File: config.mk
export PLATFORM = ihp-sg13g2
export DESIGN_NAME = fetch_unit
export DESIGN_NICKNAME = d
export VERILOG_FILES = /design/src/rtl/fetch_unit.sv
export SDC_FILE = /design/constraint.sdc
export NUM_CORES = 1
export LEC_CHECK = 0
export BUFFER_PORTS_ARGS = -buffer_cell sg13g2_buf_2
export CAP_MARGIN = 10
export CELL_PAD_IN_SITES_DETAIL_PLACEMENT = 0
export CELL_PAD_IN_SITES_GLOBAL_PLACEMENT = 2
export CORE_MARGIN = 20
export CORE_UTILIZATION = 43
export CTS_CLUSTER_SIZE = 7
export DETAILED_ROUTE_END_ITERATION = 8
export GPL_ROUTABILITY_DRIVEN = 0
export PLACE_DENSITY_LB_ADDON = 0.15
export SLEW_MARGIN = 15
export SYNTH_ARGS = -nofsm -noshare
export SYNTH_HDL_FRONTEND = slang
export SYNTH_SLANG_ARGS = --single-unit
export TNS_END_PERCENT = 20
File: constraint.sdc
create_clock -name clk -period 1.4 [get_ports clk]
set_input_delay 0.28 -clock clk [delete_from_list [all_inputs] [get_ports clk]]
set_output_delay 0.28 -clock clk [all_outputs]
set_load 0.02 [all_outputs]
File: src/rtl/fetch_unit.sv
// Fetch unit: drives the i_cache read port one address per cycle and buffers
// the returned {instruction, pc} pairs in a small FIFO feeding decode.
module fetch_unit #(
  parameter logic [15:0] RESET_PC    = 16'h0000,
  parameter int unsigned QUEUE_DEPTH = 4
) (
  input  logic        clk,
  input  logic        rst_n,
  output logic        ic_rd_en,
  output logic [15:0] ic_rd_dest,
  input  logic [15:0] ic_rd_out,
  input  logic [15:0] ic_pc_out,
  input  logic        halt,
  input  logic        redirect_valid,
  input  logic [15:0] redirect_pc,
  output logic        dec_valid,
  input  logic        dec_ready,
  output logic [15:0] dec_instr,
  output logic [15:0] dec_pc
);

  localparam int unsigned PTR_W  = (QUEUE_DEPTH > 1) ? $clog2(QUEUE_DEPTH) : 1;
  localparam int unsigned CNT_W  = PTR_W + 1;
  localparam int unsigned CRED_W = CNT_W + 1;

  logic [15:0]      fetch_pc;
  logic             inflight;
  logic             squash;
  logic [PTR_W-1:0] rd_ptr;
  logic [PTR_W-1:0] wr_ptr;
  logic [CNT_W-1:0] count;
  logic [15:0]      q_instr [QUEUE_DEPTH];
  logic [15:0]      q_pc    [QUEUE_DEPTH];

  logic              push;
  logic              pop;
  logic [CRED_W-1:0] credit_used;

  // Credit counts queued entries plus the one response still in flight.
  assign credit_used = CRED_W'(count) + CRED_W'(inflight);

  // Strobe is held low while in reset so the first read follows reset release.
  assign ic_rd_en   = rst_n & ~halt & ~redirect_valid &
                      (credit_used < CRED_W'(QUEUE_DEPTH));
  assign ic_rd_dest = fetch_pc;

  assign push      = inflight & ~squash;
  assign dec_valid = (count != '0);
  assign pop       = dec_valid & dec_ready;
  assign dec_instr = q_instr[rd_ptr];
  assign dec_pc    = q_pc[rd_ptr];

  // Fetch PC, in-flight and squash tracking.
  always_ff @(posedge clk or negedge rst_n) begin
    if (!rst_n) begin
      fetch_pc <= RESET_PC;
      inflight <= 1'b0;
      squash   <= 1'b0;
    end else begin
      squash   <= redirect_valid;
      inflight <= ic_rd_en;
      if (redirect_valid) begin
        fetch_pc <= redirect_pc;
      end else if (ic_rd_en) begin
        fetch_pc <= fetch_pc + 16'd1;
      end
    end
  end

  // Queue pointers and occupancy; a redirect flush overrides push and pop.
  always_ff @(posedge clk or negedge rst_n) begin
    if (!rst_n) begin
      rd_ptr <= '0;
      wr_ptr <= '0;
      count  <= '0;
    end else if (redirect_valid) begin
      rd_ptr <= '0;
      wr_ptr <= '0;
      count  <= '0;
    end else begin
      if (push) begin
        wr_ptr <= wr_ptr + PTR_W'(1);
      end
      if (pop) begin
        rd_ptr <= rd_ptr + PTR_W'(1);
      end
      case ({push, pop})
        2'b10:   count <= count + CNT_W'(1);
        2'b01:   count <= count - CNT_W'(1);
        default: count <= count;
      endcase
    end
  end

  // Queue storage; the response is captured from the i_cache outputs.
  always_ff @(posedge clk or negedge rst_n) begin
    if (!rst_n) begin
      for (int unsigned i = 0; i < QUEUE_DEPTH; i++) begin
        q_instr[i] <= 16'h0000;
        q_pc[i]    <= 16'h0000;
      end
    end else if (push && !redirect_valid) begin
      q_instr[wr_ptr] <= ic_rd_out;
      q_pc[wr_ptr]    <= ic_pc_out;
    end
  end

endmodule

; ---- Yosys cells after proc, flatten, opt, wreduce, memory -nomap -nowiden
; Index checks and enable logic that the tools add are counted.
[word_totals]
reg_bits = 153
inputBits = 53
output_inout_bits = 50
word_cells = 62
[classes]
addsub = 6
order_cmp = 4
eq_ne = 2
muxes = 18
bitwise = 10
reduce_logical = 8
[op_table]
columns = op, count
row1 = bitwise mux 64 bit, 2
row2 = 2-to-1 mux 16 bit, 7
row3 = binary-select mux 16 bit (select 2 bit), 2
row4 = demux 16 bit (select 2 bit), 1
row5 = adder 16 x 1 -> 16 bit (second input constant), 1
row6 = 2-to-1 mux 2 bit, 4
row7 = greater-or-equal comparator 3 bit (second input constant), 2
row8 = NOT 2 -> 3 bit, 2
row9 = case mux 3 bit (2 select lines), 1
row10 = nonzero test 2 bit, 3
row11 = nonzero test 3 bit, 2
row12 = AND 1 bit, 5
row13 = adder 2 x 1 -> 2 bit (second input constant), 2
row14 = adder 3 x 1 -> 4 bit, 1
row15 = less-than comparator 4 x 3 -> 1 bit (second input constant), 1
row16 = adder 3 x 1 -> 3 bit (second input constant), 1
row17 = less-than comparator 3 x 1 -> 1 bit (second input constant), 1
row18 = 2-to-1 mux 3 bit, 1
row19 = NOT 1 bit, 3
row20 = subtractor 3 x 1 -> 3 bit (second input constant), 1
row21 = equality test 2 x 1 -> 1 bit (second input constant), 1
row22 = equality test 2 bit (second input constant), 1
row23 = logical AND 1 bit, 2
row24 = logical NOT 1 bit, 1

; ---- Depth between registers and ports, before layout
; Gate-level depths: netlist of the first run.
[depth]
word_depth = 6
depth_mapped = 9
depth_no_buf = 6

; ---- Least setup slack after synthesis of the first run
; OpenSTA, ideal clock, no wires.
[synth_timing]
path_type = register to output
from = reg rd_ptr[0]
to = out dec_instr[10]
arrival_time_ns = 0.914
setup_slack_ns = 0.206
stages_incl_launch_ff = 4
path_buffers = 2
path_cell_list = dfrbpq_1 > buf_1 > buf_2 > mux4_1
[synth_between]
elab_chain_cells = 4
[synth_rtl]
columns = element, line_no
row1 = "start, declared", 29  ; logic [PTR_W-1:0] rd_ptr;
row2 = "start signal, assigned", 85  ; rd_ptr <= rd_ptr + PTR_W'(1);
row3 = NOT 2 -> 3 bit (not written as such), 50  ; assign dec_instr = q_instr[rd_ptr];
row4 = binary-select mux 16 bit (select 2 bit), 50
row5 = 2-to-1 mux 16 bit (not written as such) (2 in series), 50
row6 = "end, declared", 18  ; output logic [15:0] dec_instr,
; Every way passes these cells. The select of a mux whose other input is x is not followed.

; ---- Worst setup path after layout of the first run
[layout_timing]
from = reg rd_ptr[0]
to = out dec_pc[11]
[layout_between]
elab_chain_cells = 4
[layout_rtl]
columns = element, line_no
row1 = NOT 2 -> 3 bit (not written as such), 51  ; assign dec_pc = q_pc[rd_ptr];
row2 = binary-select mux 16 bit (select 2 bit), 51
row3 = 2-to-1 mux 16 bit (not written as such) (2 in series), 51
row4 = "end, declared", 19  ; output logic [15:0] dec_pc
; Every way passes these cells. The select of a mux whose other input is x is not followed.

==> flow_summary.toml, run 1 <==
[run_status]
outcome = "finished with violations"
violations = "max-fanout violations, negative setup slack"

[route]
wl_per_cell_um = 34.0
vias = 4440
wl_metal2_um = 12300
drt-pass1-iter-count = 4
drtIter0Drc = 124
finalWirelength_um = 23500
wl_metal3_um = 11100
wl_metal4_um = 86
postRouteAntennaNets = 0
drc = 0
routed_via_density = 6.44

[min_path]
hp-class = "input port to register"

[flow_run]
max_cap_viol_count = 0

[finish]
antenna_cells = 0
fill_cells = 1463
utilization = 0.552
area_delta_synth_final_pct = 24.1
drive_gt1_frac = 0.282
multiInputGateArea_sq_mm = 0.00478
seqCellArea_sq_mm = 0.00750
fin_cells = 689
final_nets = 737
final_cell_area_sq_mm = 0.0157

[logic_synthesis]
synth-compound-area-share = 0.0272
syn-num-nets = 536
synthSimpleGateAreaFrac = 0.0615
synth.avg_cell_area_sq_um = 26.2
synthXorXnorAreaFrac = 0.00802
synthMuxAreaShare = 0.281
synth_seq_cells = 153
synth_ff_type = "dfrbpq_1"
synth.yosys.seq_area_share = 0.592
syn_area_sq_mm = 0.0127
ys_types = 28
synth_comb_area_leader = "multiplexers"
yosys_warnings = 1
syn_inst = 483

[clocking]
root_buffer = "buf_8"
numClockSinks = 153
clock_latency_ns = 0.37
htree_levels = 5
clkTransAtPathRegs_ns = 0.02
cts_max_path_buffers = 3
cts_hold_buf = 0
cts_tree = "done"
cts-buffers-inserted = 49

[floorplanning]
nWellTaps = 0
ios = 103
initial_utilization = 0.444
die_area_sq_mm = 0.0448
coreArea_sq_mm = 0.0285
chipHeight_um = 212
row_count = 44
fp.dieW_um = 212

[timing]
period_share = 1.01
relSlewSlack = 0.887
holdWs_ns = 0.0822
skew_ns = 0.00431
period_needed_ns = 1.42
rsz0062_at_grt = "true"
setup_ws_ns = -0.0155
max_freq_ghz = 0.706
setup_viol_count_final = 9
finalSetupTns_ns = -0.0729
drv_fanout = 1
finalHoldViolCount = 0
tightest_slew_ns = 0.284
drv_slew = 0

[global_routing]
grt_pass1_wl_um = 36400
grt_max_degree = 17
grt_pass1_vias = 5134
antenna_found_initial = 0
grt-ovfl-total = 0
grtUsageTotal = 0.0710

[critical_path]
worstSetupPathType = "register to output pin"
crit_path_end_kind = "output pin"
startpoint_type = "register"
critPathRequiredTime_ns = 1.12
cp_max_fo = 7
critPathArrivalTime_ns = 1.14

[placed_design]
portBuffers = 102
dp_slack_ns = 0.0694
dp_hpwl_um = 17100
place_area_sq_mm = 0.0140
placedCellCount = 631

[power_and_ir_drop]
p_per_area_mw_per_mm2 = 866
power.switching_mw = 2.54
pwr-share-clk = 0.359
comb_power_share = 0.149
p_sw_frac = 0.186
internal_power_mw = 11.1
ir_drop_mv = 7.87
leakagePower_nw = 929
p_total_mw = 13.6
p_seq_frac = 0.492
## metal layers
layer / up-vias / share of wire / track usage
Metal1: 2341 / - / -
Metal2: 2078 / 0.52 / 0.168
Metal3: 21 / 0.47 / 0.121
Metal4: 0 / 0.0037 / 0
Metal5: - / 0 / 0
## what timing repair did
| action | in CTS | in global routing |
|---|---|---|
| pin swaps | 1 | 1 |
| setup buffers | 1 | 1 |
| endpoints found under the setup margin | 33 | 29 |
| resized for setup | 17 | 6 |
## state kept, by name (all words and copies together) (netlist names)
| register | cells |
|---|---|
| q_instr | 64 |
| rd_ptr | 2 |
| squash | 1 |
| wr_ptr | 2 |
| inflight | 1 |
| q_pc | 64 |
| ic_rd_dest | 16 |
| count | 3 |
## cell usage in the layout (no fill, tap or decap), drive strengths merged, types with 5 or more instances in the layout
| master | Yosys | final |
|---|---|---|
| buf | 33 | 232 |
| dfrbpq | 153 | 153 |
| mux2 | 129 | 129 |
| mux4 | 32 | 32 |
| nor2 | 22 | 22 |
| inv | 11 | 18 |
| nand2 | 16 | 16 |
| o21ai | 15 | 15 |
| nand3 | 11 | 11 |
| a22oi | 9 | 9 |
| a21oi | 9 | 9 |
| nor2b | 7 | 7 |
| nor3 | 6 | 6 |
| nor4 | 6 | 6 |
| xnor2 | 5 | 5 |
| nand4 | 5 | 5 |
## synthesized netlist by cell type (3+ instances only)
library cell,count,area [sq um]
a21oi_1,9,81.6
a22oi_1,9,97.6
buf_1,12,87.1
buf_2,17,154
buf_8,3,70.8
dfrbpq_1,153,7500
inv_1,11,59.9
mux2_1,129,2340
mux4_1,32,1220
nand2_1,16,116
nand2b_1,4,36.3
nand3_1,11,99.8
nand4_1,5,54.4
nor2_1,22,160
nor2b_1,7,63.5
nor3_1,5,45.4
nor4_2,5,109
o21ai_1,15,136
xnor2_1,5,72.6
## layout make-up
cell class | instances | area share
flip-flops and latches | 153 | 0.477
clock inverters | 7 | 0.00242
inverters | 11 | 0.00392
multi-input cells | 286 | 0.304
clock buffers | 49 | 0.0957
repair buffers | 183 | 0.117
## worst paths after layout
path / start / to / slack, ns / depth (start not counted)
max reg2reg: ic_rd_dest[5] / ic_rd_dest[12] / 0.19 / 6
max: rd_ptr[0] / dec_pc[11] / -0.02 / 4
min in group asynchronous: rst_n / ic_rd_dest[5] / 0.26 / 2
max in group asynchronous: rst_n / q_pc[45] / 0.48 / 5
min: redirect_pc[1] / ic_rd_dest[1] / 0.08 / 3
min reg2reg: q_pc[34] / q_pc[34] / 0.31 / 1
## power by group through the flow
stage / clock (mW) / combinational (mW) / sequential, mW
after detailed placement: 0 / 1.95 / 6.73
final: 4.89 / 2.02 / 6.70
after global placement: 0 / 1.94 / 6.72
after CTS: 4.95 / 2.06 / 6.70
after floorplan: 0 / 1.30 / 6.68
after global routing: 5.16 / 2.16 / 6.74
## worst max-delay path, cell delays in order, from the launching register on
cell and delay (ns):
dfrbpq_2 0.22, buf_8 0.10, buf_16 0.08, mux4_1 0.26
buf_8 0.10
## cell families after synthesis
| logic type | Yosys count |
|---|---|
| AO/OA/AOI/OAI | 35 |
| buffers and inverters | 44 |
| XOR/XNOR | 7 |
| AND/OR/NAND/NOR | 83 |
| multiplexers | 161 |
| flip-flops | 153 |
(Power assumes the default switching activity.)
==> run 2: changes to the inputs <==
--- a/config.mk
+++ b/config.mk
@@ -10,7 +10,7 @@
 export CELL_PAD_IN_SITES_DETAIL_PLACEMENT = 0
 export CELL_PAD_IN_SITES_GLOBAL_PLACEMENT = 2
 export CORE_MARGIN = 20
-export CORE_UTILIZATION = 43
+export CORE_UTILIZATION = 37
 export CTS_CLUSTER_SIZE = 7
 export DETAILED_ROUTE_END_ITERATION = 8
 export GPL_ROUTABILITY_DRIVEN = 0
==> flow_summary.toml, run 2 (synthesis gave the netlist of run 1 again) <==
[finish]
drive_gt1_frac = 0.284
final_nets = 735
antenna_cells = 0
final_cell_mix = "148 x dfrbpq_1, 129 x mux2_1, 110 x buf_2, 47 x buf_8, 47 x buf_1"
final_common_cell = "dfrbpq_1"
fin_cells = 687
area_delta_synth_final_pct = 25.2

[critical_path]
crit_path_top_delay_cell = "mux4_1"
startpoint_type = "register"
critPathRequiredTime_ns = 1.12
crit_path_end_kind = "output pin"
cp_max_fo = 8
worstSetupPathType = "register to output pin"
critPathArrivalTime_ns = 1.12
crit_family = "buffers and inverters"
cp_num_buf_inv = 3
slowest_delay_ns = 0.25
crit_chain = "buf_8 -> buf_16 -> mux4_1 -> buf_2"

[global_routing]
use_metal4 = 0.0000863
use_metal2 = 0.152
grt_max_degree = 17
grt-ovfl-total = 0
grt_pass1_vias = 5236
antenna_found_initial = 0
grtUsageTotal = 0.0645
grt_pass1_wl_um = 37200
busiest_layer = "Metal2"
grt_util_metal3 = 0.110

[timing]
period_needed_ns = 1.40
tightest_slew_ns = 0.337
rsz0062_at_grt = "true"
max_freq_ghz = 0.713
setup_viol_count_final = 1
finalHoldViolCount = 0
skew_ns = 0.00441
drv_fanout = 1
period_share = 1.00
setup_ws_ns = -0.00303
drv_slew = 0
relSlewSlack = 0.866
holdWs_ns = 0.0861

[power_and_ir_drop]
p_per_area_mw_per_mm2 = 866
leakagePower_nw = 1240
ir_drop_mv = 9.03

[floorplanning]
coreArea_sq_mm = 0.0335
fp.dieW_um = 225
ios = 103
initial_utilization = 0.378
nWellTaps = 0
chipHeight_um = 225
row_count = 48
die_area_sq_mm = 0.0506

[route]
finalWirelength_um = 24300
vias = 4515
drt-pass1-iter-count = 4
drc = 0
routed_via_density = 6.57
postRouteAntennaNets = 0
wl_per_cell_um = 35.4
drtIter0Drc = 114

[clocking]
cts_max_path_buffers = 3
cts_tree = "done"
cts_hold_buf = 0
root_buffer = "buf_8"
htree_levels = 5
cts-buffers-inserted = 49
clkTransAtPathRegs_ns = 0.03
numClockSinks = 153
clock_latency_ns = 0.37

[placed_design]
placedCellCount = 629
portBuffers = 102
dp_hpwl_um = 17800

[min_path]
hp-class = "input port to register"

[flow_run]
max_cap_viol_count = 0

[run_status]
outcome = "finished with violations"
violations = "max-fanout violations, negative setup slack"
==> run 2: timing repair <==
action,in CTS,in global routing
setup buffers,2,0
gates cloned,0,0
pin swaps,2,2
resized for setup,18,9
setup endpoints to repair,30,31
==> run 2: where the power goes <==
group          switching [mW]  internal [mW]
sequential              0.202           6.50
combinational           0.869           1.26
clock                    1.50           3.40
==> run 2: final cells by class <==
cell class,instances,area (sq um)
Timing Repair Buffer,181,1970
Multi-Input combinational cell,286,4780
Inverter,11,61.7
Sequential cell,153,7500
Clock buffer,49,1500
Clock inverter,7,38.1
Fill cell,1826,17700
==> run 2: final timing paths <==
path,slack (ns),from,cells past startpoint,to
max in group asynchronous,0.42,rst_n,5,q_pc[50]
worst max register to register,0.14,ic_rd_dest[0],6,ic_rd_dest[5]
worst min register to register,0.30,ic_rd_dest[15],1,ic_rd_dest[15]
worst min-delay path,0.09,redirect_pc[1],3,ic_rd_dest[1]
worst max-delay path,-0.003,rd_ptr[0],4,dec_instr[8]
min in group asynchronous,0.21,rst_n,2,ic_rd_dest[5]
==> run 2: tightest hold or removal path, stage by stage <==
cell and delay (ns):
buf_2 0.06, inv_1 0.03, a21oi_1 0.05
==> run 2: per-layer routing <==
metal / wire length, um / share of wire
Metal5: 0 / 0
Metal2: 12600 / 0.52
Metal4: 109 / 0.0045
Metal3: 11500 / 0.48
==> run 2: stage by stage <==
stage | power, mW | TNS [ns] | util | cell area, sq um | worst slack, ns
floorplan | 7.98 | 0 | - | 12700 | 0.206
global placement | 8.67 | 0 | 0.418 | 14000 | 0.0591
detailed placement | 8.70 | 0 | 0.418 | 14000 | 0.0136
CTS | 13.8 | -0.190 | 0.471 | 15800 | -0.0299
global route | 14.2 | -1.22 | 0.473 | 15900 | -0.0711
finish | 13.7 | -0.00303 | 0.473 | 15900 | -0.00303
